File: config.mk
export PLATFORM = asap7
export DESIGN_NAME = ws2812_pixel_rx
export DESIGN_NICKNAME = d
export VERILOG_FILES = /design/src/rtl/ws2812_pixel_rx.sv
export SDC_FILE = /design/constraint.sdc
export NUM_CORES = 1
export LEC_CHECK = 0
export CAP_MARGIN = 20
export CELL_PAD_IN_SITES_DETAIL_PLACEMENT = 2
export CELL_PAD_IN_SITES_GLOBAL_PLACEMENT = 2
export CORE_UTILIZATION = 35
export CORNER = TC
export DETAILED_ROUTE_END_ITERATION = 7
export DONT_BUFFER_PORTS = 1
export GPL_TIMING_DRIVEN = 0
export PLACE_DENSITY = 0.68
export RECOVER_POWER = 100
export SLEW_MARGIN = 20
export SYNTH_ARGS = -nofsm -noshare
export SYNTH_HDL_FRONTEND = slang
export SYNTH_SLANG_ARGS = --single-unit
File: constraint.sdc
# times in ps, capacitances in fF
create_clock -name wb_clk_i -period 287 [get_ports wb_clk_i]
set_input_delay 43.05 -clock wb_clk_i [delete_from_list [all_inputs] [get_ports wb_clk_i]]
set_output_delay 43.05 -clock wb_clk_i [all_outputs]
set_load 5 [all_outputs]
File: src/rtl/ws2812_pixel_rx.sv
// ws2812_pixel_rx: decodes a WS2812 pulse-width stream, captures the first pixel after a gap and forwards the rest on dout.
module ws2812_pixel_rx #(
  parameter int T1_MIN       = 15,
  parameter int MAX_HIGH     = 50,
  parameter int RESET_CYCLES = 1250,
  parameter int NB_BITS      = 24
) (
  input  logic               wb_clk_i,
  input  logic               wb_rst_i,
  input  logic               din,
  output logic               dout,
  output logic [NB_BITS-1:0] pixel_data,
  output logic               pixel_valid,
  output logic               frame_end,
  output logic               rx_error
);
  localparam int HW = $clog2(MAX_HIGH + 2);
  localparam int LW = $clog2(RESET_CYCLES + 1);
  localparam int BW = $clog2(NB_BITS);
  typedef enum logic {RECV, FORWARD} state_t;
  state_t state, state_n;
  logic din_m, din_s, din_d;
  logic [HW-1:0] high_cnt;
  logic [LW-1:0] low_cnt;
  logic [BW-1:0] bit_cnt, bit_cnt_n;
  logic [NB_BITS-1:0] shift_reg, shift_n;
  logic rise, fall, gap, perr, bit_v, accept, last;
  always_comb begin
    rise      = din_s & ~din_d;
    fall      = ~din_s & din_d;
    gap       = ~din_s && low_cnt == LW'(RESET_CYCLES - 1);
    perr      = fall && high_cnt > HW'(MAX_HIGH);
    bit_v     = high_cnt >= HW'(T1_MIN);
    accept    = fall && !perr && state == RECV;
    last      = bit_cnt == BW'(NB_BITS - 1);
    shift_n   = accept ? {shift_reg[NB_BITS-2:0], bit_v} : shift_reg;
    state_n   = gap ? RECV : (accept && last) ? FORWARD : state;
    bit_cnt_n = (gap || (accept && last)) ? '0 : accept ? bit_cnt + 1'b1 : bit_cnt;
  end
  always_ff @(posedge wb_clk_i)
    state <= wb_rst_i ? RECV : state_n;
  always_ff @(posedge wb_clk_i) begin
    if (wb_rst_i) begin
      {din_d, din_s, din_m} <= '0;
      high_cnt    <= '0;
      low_cnt     <= '0;
      bit_cnt     <= '0;
      shift_reg   <= '0;
      pixel_data  <= '0;
      pixel_valid <= 1'b0;
      frame_end   <= 1'b0;
      rx_error    <= 1'b0;
      dout        <= 1'b0;
    end else begin
      {din_d, din_s, din_m} <= {din_s, din_m, din};
      // high_cnt counts the first high cycle on the rise so it equals the pulse width at the fall
      high_cnt    <= rise ? HW'(1) : (din_s && high_cnt <= HW'(MAX_HIGH)) ? high_cnt + 1'b1 : high_cnt;
      low_cnt     <= rise ? '0 : (!din_s && low_cnt < LW'(RESET_CYCLES)) ? low_cnt + 1'b1 : low_cnt;
      bit_cnt     <= bit_cnt_n;
      shift_reg   <= shift_n;
      pixel_valid <= accept && last;
      if (accept && last) pixel_data <= shift_n;
      frame_end   <= gap;
      rx_error    <= perr || (gap && bit_cnt != '0);
      dout        <= state == FORWARD && din_s;
    end
  end
endmodule
======== Yosys cells after proc, flatten, opt, wreduce, memory -nomap -nowiden ========
Index checks and enable logic that the tools add are counted.
storage, ports and cells
  output and inout port bits .............. 28
  flip-flop bits (word level) ............. 78
operators by class
  reduce and logical (&&, ||, !) cells .... 18
  $lt $le $gt $ge ......................... 4
  equality and inequality tests ........... 2
  add/sub/neg operators ................... 3
  bitwise gates (word level) .............. 5
  multiplexer cells ....................... 3
operators with widths
  cell                   count
  $mux 24                1
  $add 11x1->11 const B  1
  $eq 11x11->1 const B   1
  $lt 11x11->1 const B   1
  $logic_and 1x1->1      9
  $add 6x1->6 const B    1
  $ge 6x4->1 const B     1
  $gt 6x6->1 const B     1
  $le 6x6->1 const B     1
  $reduce_or 2->1        3
  $add 5x1->5 const B    1
  $eq 5x5->1 const B     1
  $reduce_bool 5->1      1
  $not 1->1              3
  $and 1x1->1            2
  $logic_not 1->1        2
  $logic_or 1x1->1       2
  $mux 1                 2
  $reduce_bool 2->1      1

======== Logic depth before layout (Yosys ltp) ========
Gate-level depths: netlist (run 1).
  depth in word-level cells ............... 9
  mapped depth ............................ 7
  mapped depth without buffers ............ 5

======== Worst setup path before layout (run 1) ========
No wires, ideal clock.
  path kind ............................... reg-to-reg
  from .................................... register bit_cnt[3]
  to ...................................... register pixel_data[13]
  clock period less this slack ............ 260.8 ps
  stages on the path, launching flop included .. 7
  setup slack ............................. 26.2 ps
  arrival ................................. 239.3 ps
  buffers on the path ..................... 1
  path through ............................ DFFHQNx1 INVx1 OR5x1 OR3x1 BUFx3 OR2x2 AOI21x1
on the way
  longest elaborated chain between the ends .. 2
RTL lines
  element                   line  source
  start: declaration        25    logic [BW-1:0] bit_cnt, bit_cnt_n;
  start signal: assignment  59    bit_cnt <= bit_cnt_n;
  $eq 5x5->1                35    last = bit_cnt == BW'(NB_BITS - 1);
  $logic_and 1x1->1         62    if (accept && last) pixel_data <= shift_n;
  end signal: assignment    62
  end: declaration          12    output logic [NB_BITS-1:0] pixel_data,
Every way passes these cells.
A chain may end at the register's enable or synchronous reset.

======== Worst setup path in the final report (run 1) ========
  from .................................... register high_cnt[3]
  to ...................................... register shift_reg[22]
on the way
  longest elaborated chain between the ends .. 6
RTL lines
  element                          line  source
  start: declaration               23    logic [HW-1:0] high_cnt;
  start signal: assignment         57    high_cnt <= rise ? HW'(1) : (din_s && high_cnt <= HW'(MAX_HIGH)) ? high_cnt + 1'b1 : high_cnt;
  $gt 6x6->1                       32    perr = fall && high_cnt > HW'(MAX_HIGH);
  $logic_and 1x1->1                32
  $logic_not 1->1                  34    accept = fall && !perr && state == RECV;
  $logic_and 1x1->1 (2 in series)  34
  $mux 24                          36    shift_n = accept ? {shift_reg[NB_BITS-2:0], bit_v} : shift_reg;
  end signal: assignment           60    shift_reg <= shift_n;
  end: declaration                 26    logic [NB_BITS-1:0] shift_reg, shift_n;
Every way passes these cells.

==> impl_metrics.json, run 1 <==
{
  "layout_min_cycle_time_ps": 275.5,
  "first_iter_violations": 53,
  "clockRootBuffer": "BUFx4",
  "finalInstanceArea_sq_um": 53.48,
  "wl_m2_um": 384,
  "die_h_um": 13.79,
  "std_cell_rows": 43,
  "layout_common_cells": "77 x DFFHQNx1, 57 x INVx1, 55 x NAND2x1, 28 x OR2x2, 28 x AOI21x1",
  "status": "finished clean",
  "dieArea_sq_um": 190.2,
  "clk_latency_ps": 65,
  "cts_buffers": 9,
  "ys_warn_count": 1,
  "grt_overflow": 0,
  "gp_congestion": 0.5109,
  "routed-wl-m3_um": 430,
  "cap_violations": 0,
  "finalClockSkew_ps": 4.517,
  "slew_headroom": 0.7842,
  "cpMostUsedCell": "OA211x2",
  "power.switching_uw": 137.7,
  "die_x_um": 13.79,
  "viasPerCell": 6.178,
  "worstSetupStartpointType": "register",
  "start_util": 0.3578,
  "grt_pass1_wl_um": 1448,
  "gr-usage-all-layers": 0.06038,
  "setup_tns_ps": 0,
  "grt_max_degree": 14,
  "arrival_ps": 328,
  "n_antenna_cell": 0,
  "hp-class": "in2reg",
  "synth_seq_area_share": 0.4612,
  "largest_register_ffs": 24,
  "leakage_nw": 50.55,
  "path_cells": "OA211x2, NOR3x2, OR2x2, BUFx6f, BUFx2, OA211x2",
  "num-fill-cells": 820,
  "wl_per_cell_um": 1.854,
  "p_per_area_nw_per_um2": 10410,
  "finalPower_uw": 556.9,
  "maxUsedRoutingLayer": "M5",
  "setup_ws_ps": 11.53,
  "dr.pass1.iters": 2,
  "drc": 0,
  "ys_types": 28,
  "place_ws_ps": 7.318,
  "final_common_cell": "DFFHQNx1",
  "synth.avg_cell_area_sq_um": 0.1323,
  "cts_tree": "built",
  "power.internal_uw": 419.2,
  "drv_slew": 0,
  "synth.cell_area_sq_um": 48.68,
  "numClockSinks": 77,
  "via_count": 2953,
  "nets": 390,
  "ios": 31,
  "crit_required_ps": 339,
  "synthCells": 368,
  "route.m4.wl_um": 42,
  "wirelength_um": 886,
  "htreeDepth": 3,
  "cts.repair.resized": 0,
  "hold_viol": 0,
  "crit_path_max_incr_delay_ps": 65,
  "rsz0062_at_grt": "no",
  "setup_viol_count_final": 0,
  "portBuffers": 0,
  "dpl.hpwl_um": 628.8,
  "pwr-share-clk": 0.362,
  "pwr-share-comb": 0.050,
  "worst_slew_pin_slew_ps": 69.05,
  "min_period_over_period": 0.9598,
  "crit_path_max_fanout": 10,
  "clk_pin_slew_ps": 25,
  "ys_seq_elements": 77,
  "core_sq_um": 136.0,
  "cp-end-kind": "register",
  "slowest_stage": "DFFHQNx1",
  "seqPwrFrac": 0.587,
  "max_freq_mhz": 3630,
  "cts_buffer_depth": 2,
  "p_sw_frac": 0.2472,
  "place_area_sq_um": 51.19,
  "synth.net_count": 371,
  "drive_gt1_frac": 0.2934,
  "crit_type": "reg2reg",
  "layout-area-overhead-vs-synth_pct": 9.852,
  "antenna_left": 0,
  "ir_drop_v": 0.002681,
  "grt_pass1_vias": 2957
}
[synthesized netlist by cell type]
| cell | n | area share |
|---|---|---|
| XOR2x2 | 1 | 0.0033 |
| AND2x2 | 11 | 0.020 |
| NAND3x1 | 1 | 0.0033 |
| AND4x1 | 3 | 0.0063 |
| NOR3x2 | 1 | 0.0060 |
| NOR3x1 | 2 | 0.0066 |
| OR3x1 | 8 | 0.014 |
| BUFx3 | 3 | 0.0054 |
| AO32x1 | 1 | 0.0024 |
| OA21x2 | 4 | 0.0084 |
| OR4x1 | 5 | 0.010 |
| AND3x1 | 15 | 0.027 |
| AND5x1 | 2 | 0.0048 |
| OA211x2 | 24 | 0.058 |
| BUFx12f | 2 | 0.011 |
| OR2x2 | 28 | 0.050 |
| NOR2x1 | 11 | 0.020 |
| BUFx2 | 10 | 0.015 |
| AOI21x1 | 28 | 0.067 |
| BUFx6f | 3 | 0.0090 |
| AOI211x1 | 2 | 0.0072 |
| NAND2x1 | 55 | 0.099 |
| INVx1 | 57 | 0.051 |
| OAI21x1 | 1 | 0.0024 |
| OR5x1 | 4 | 0.0096 |
| XNOR2x2 | 4 | 0.013 |
| DFFHQNx1 | 77 | 0.46 |
| AO21x1 | 5 | 0.0090 |
[repair_timing]
item	CTS	global route
hold endpoints to repair	1	0
setup buffers	0	6
hold buffers	2	0
setup endpoints to repair	0	11
[cell families after synthesis]
| group | after synthesis | synth area share |
|---|---|---|
| xor+xnor | 5 | 0.01647 |
| compound gates | 65 | 0.1539 |
| flops | 77 | 0.4612 |
| buf+inv | 75 | 0.09134 |
| simple gates | 146 | 0.2770 |
[critical path: cells and delay by family, from the launching register on]
family                 cells  cell delay (ps)
AO/OA/AOI/OAI              2               84
buffers and inverters      2               56
flip-flops                 1               65
AND/OR/NAND/NOR            2               56
[metrics by stage]
step / instances / util / hold WS [ps]
after detailed placement: 454 / 0.3763 / 49.28
after global routing: 478 / 0.3931 / 5.492
after global placement: 454 / 0.3763 / 48.91
after floorplan: 368 / - / 48.86
after CTS: 472 / 0.3893 / 7.353
final: 478 / 0.3931 / 10.76
[routing by layer]
metal  vias to the layer above  global-route usage
M3                          66              0.1196
M6                           0                   0
M5                           0             0.02551
M2                        1636              0.1298
M1                        1223                   -
M7                           -                   0
M4                          28             0.02071
[worst paths after layout]
path                       startpoint                        to  slack (ps)  cells after the start
max          high_cnt[3]$_SDFFE_PP0P_  shift_reg[22]$_SDFF_PP0_          12                      6
min                               din          din_m$_SDFF_PP0_          11                      3
max reg2reg  high_cnt[3]$_SDFFE_PP0P_  shift_reg[22]$_SDFF_PP0_          12                      6
min reg2reg          din_m$_SDFF_PP0_          din_s$_SDFF_PP0_          50                      1
[final cells by class]
cell class	count	area, sq um	area share
flip-flops and latches	77	22.45	0.4198
multi-input cells	216	21.78	0.4073
well taps	86	2.508	0.04689
inverters	57	2.493	0.04662
plain buffers	18	1.939	0.03626
clock buffers	11	1.239	0.02317
repair buffers	8	0.6707	0.01254
clock inverters	5	0.3937	0.007361
[power groups by stage]
stage	Clock, mW	Combinational, mW	Sequential (mW)
6_report	0.202	0.0281	0.327
3_3_place_gp	0	0.0269	0.341
3_5_place_dp	0	0.0271	0.341
2_1_floorplan	0	0.0235	0.340
4_1_cts	0.208	0.0276	0.327
5_1_grt	0.218	0.0299	0.327
(Power assumes the default switching activity.)
==> run 2: changes to the inputs <==
PLACE_DENSITY = 0.69   (was 0.68)
==> run 2 against run 1 <==
Against the previous run:
- final cell count down 0.42%
- worst setup slack worse by 0.21 ps
- sequential share of layout area unchanged
- sequential power about the same
- clock power up 14%
- via count down 0.91%
- hold slack better by 1.2 ps
- maximum frequency about the same
- critical endpoint is now pixel_data[5]$_SDFFE_PP0P_
- highest routed layer unchanged
==> impl_metrics.json, run 2 (synthesis results as in run 1) <==
{
  "finalInstanceArea_sq_um": 53.48,
  "crit_buf_inv": 2,
  "dpl.cell_count": 454,
  "cts_tree": "built",
  "clk_pin_slew_ps": 24,
  "whs_endpoint": "din_m$_SDFF_PP0_",
  "max_freq_mhz": 3627,
  "crit_type": "reg2reg",
  "crit_family": "simple AND/OR/NAND/NOR gates",
  "dr.pass1.iters": 2,
  "utilization": 0.3931,
  "drv_slew": 0,
  "status": "finished clean",
  "antenna_left": 0,
  "num-fill-cells": 795,
  "crit_required_ps": 337,
  "setup_ws_ps": 11.31,
  "largest_register_ffs": 24,
  "reg2reg_from": "bit_cnt[3]$_SDFFE_PP0P_",
  "htreeDepth": 3,
  "r2r-end": "pixel_data[5]$_SDFFE_PP0P_",
  "finalPower_uw": 585.9,
  "crit_path_max_incr_delay_ps": 69,
  "leakage_nw": 50.15,
  "crit_path_max_fanout": 10,
  "layout-area-overhead-vs-synth_pct": 9.852,
  "die_h_um": 13.79,
  "drive_gt1_frac": 0.2897,
  "ir_drop_v": 0.003112,
  "viasPerCell": 6.147,
  "place_area_sq_um": 51.19,
  "multi_input_area_sq_um": 21.78,
  "wl_per_cell_um": 1.868,
  "layout.cells.non_filler": 476,
  "min_path_cells": 3,
  "final_common_cell": "DFFHQNx1",
  "cap_violations": 0,
  "hp-class": "in2reg",
  "hold_viol": 0,
  "gp_congestion": 0.5129,
  "grt_max_degree": 13,
  "setup_tns_ps": 0,
  "grt_overflow": 0,
  "worstSetupStartpointType": "register",
  "gr-usage-all-layers": 0.06117,
  "grt_pass1_vias": 3006,
  "arrival_ps": 325,
  "dieArea_sq_um": 190.2,
  "std_cell_rows": 43,
  "drc": 0,
  "worst_slew_pin_slew_ps": 68.66,
  "reg2reg_depth": 6,
  "first_iter_violations": 72,
  "p_per_area_nw_per_um2": 10960,
  "dpl.hpwl_um": 640.3,
  "numClockSinks": 77,
  "rrSetupSlack_ps": 11,
  "hold_slack_ps": 11.96,
  "portBuffers": 0,
  "clockRootBuffer": "BUFx4",
  "place_ws_ps": 5.868,
  "path_cells": "INVx1, OR5x1, OR3x1, BUFx2, OR2x2, AOI21x1",
  "die_x_um": 13.79,
  "n_antenna_cell": 0,
  "slew_headroom": 0.7855,
  "cp-end-kind": "register",
  "rsz0062_at_grt": "no",
  "finalClockSkew_ps": 3.917,
  "core_sq_um": 136.0,
  "cts.repair.resized": 0,
  "ios": 31,
  "hold_start": "din",
  "min_period_over_period": 0.9606,
  "crit_cells": 6,
  "setup_viol_count_final": 0,
  "layout_common_cells": "77 x DFFHQNx1, 57 x INVx1, 55 x NAND2x1, 28 x OR2x2, 28 x AOI21x1",
  "nets": 388,
  "cts_buffer_depth": 2,
  "layout_min_cycle_time_ps": 275.7,
  "via_count": 2926,
  "wirelength_um": 889,
  "register_area_sq_um": 22.45,
  "start_util": 0.3578,
  "clk_latency_ps": 64,
  "slowest_stage": "DFFHQNx1",
  "cts_buffers": 9,
  "grt_pass1_wl_um": 1470
}
[run 2: worst reg2reg max path, stage delays in order (launching register included)]
cell and delay (ps):
DFFHQNx1 69, INVx1 13, OR5x1 59, OR3x1 42, BUFx2 36, OR2x2 31
AOI21x1 12
[run 2: worst max path at each step]
| stage | startpoint | endpoint | slack (ps) |
|---|---|---|---|
| final | bit_cnt[3]$_SDFFE_PP0P_ | pixel_data[5]$_SDFFE_PP0P_ | 11 |
| after global placement | high_cnt[3]$_SDFFE_PP0P_ | shift_reg[22]$_SDFF_PP0_ | 5 |
| after CTS | high_cnt[3]$_SDFFE_PP0P_ | shift_reg[16]$_SDFF_PP0_ | 4 |
| after global routing | bit_cnt[3]$_SDFFE_PP0P_ | pixel_data[14]$_SDFFE_PP0P_ | 2 |
| after detailed placement | high_cnt[3]$_SDFFE_PP0P_ | shift_reg[16]$_SDFF_PP0_ | 6 |
| after floorplan | bit_cnt[3]$_SDFFE_PP0P_ | pixel_data[13]$_SDFFE_PP0P_ | 26 |
[run 2: timing repair]
action                                  4_1_cts  5_1_grt
hold endpoints to repair                      1        0
setup buffers                                 0        4
hold buffers                                  2        0
endpoints found under the setup margin        0       21
[run 2: area by class of cell]
| class | instances | share of cell area |
|---|---|---|
| Inverter | 57 | 0.04662 |
| Tap cell | 86 | 0.04689 |
| Buffer | 18 | 0.03353 |
| Multi-Input combinational cell | 216 | 0.4073 |
| Sequential cell | 77 | 0.4198 |
| Timing Repair Buffer | 6 | 0.009269 |
| Clock buffer | 15 | 0.03517 |
| Clock inverter | 1 | 0.001363 |
[run 2: layer usage]
layer,wire (um),vias to the layer above,track usage
M7,0,-,0
M2,375,1608,0.1268
M6,0,0,0
M5,31,0,0.02616
M4,43,30,0.02133
M1,-,1219,-
M3,438,69,0.1245
[run 2: where the power goes]
part / switching [mW] / internal (mW) / leakage, nW / total, mW
clock: 0.111 / 0.120 / 2.48 / 0.231
sequential: 0.00482 / 0.322 / 16.9 / 0.327
combinational: 0.0161 / 0.0116 / 30.7 / 0.0278
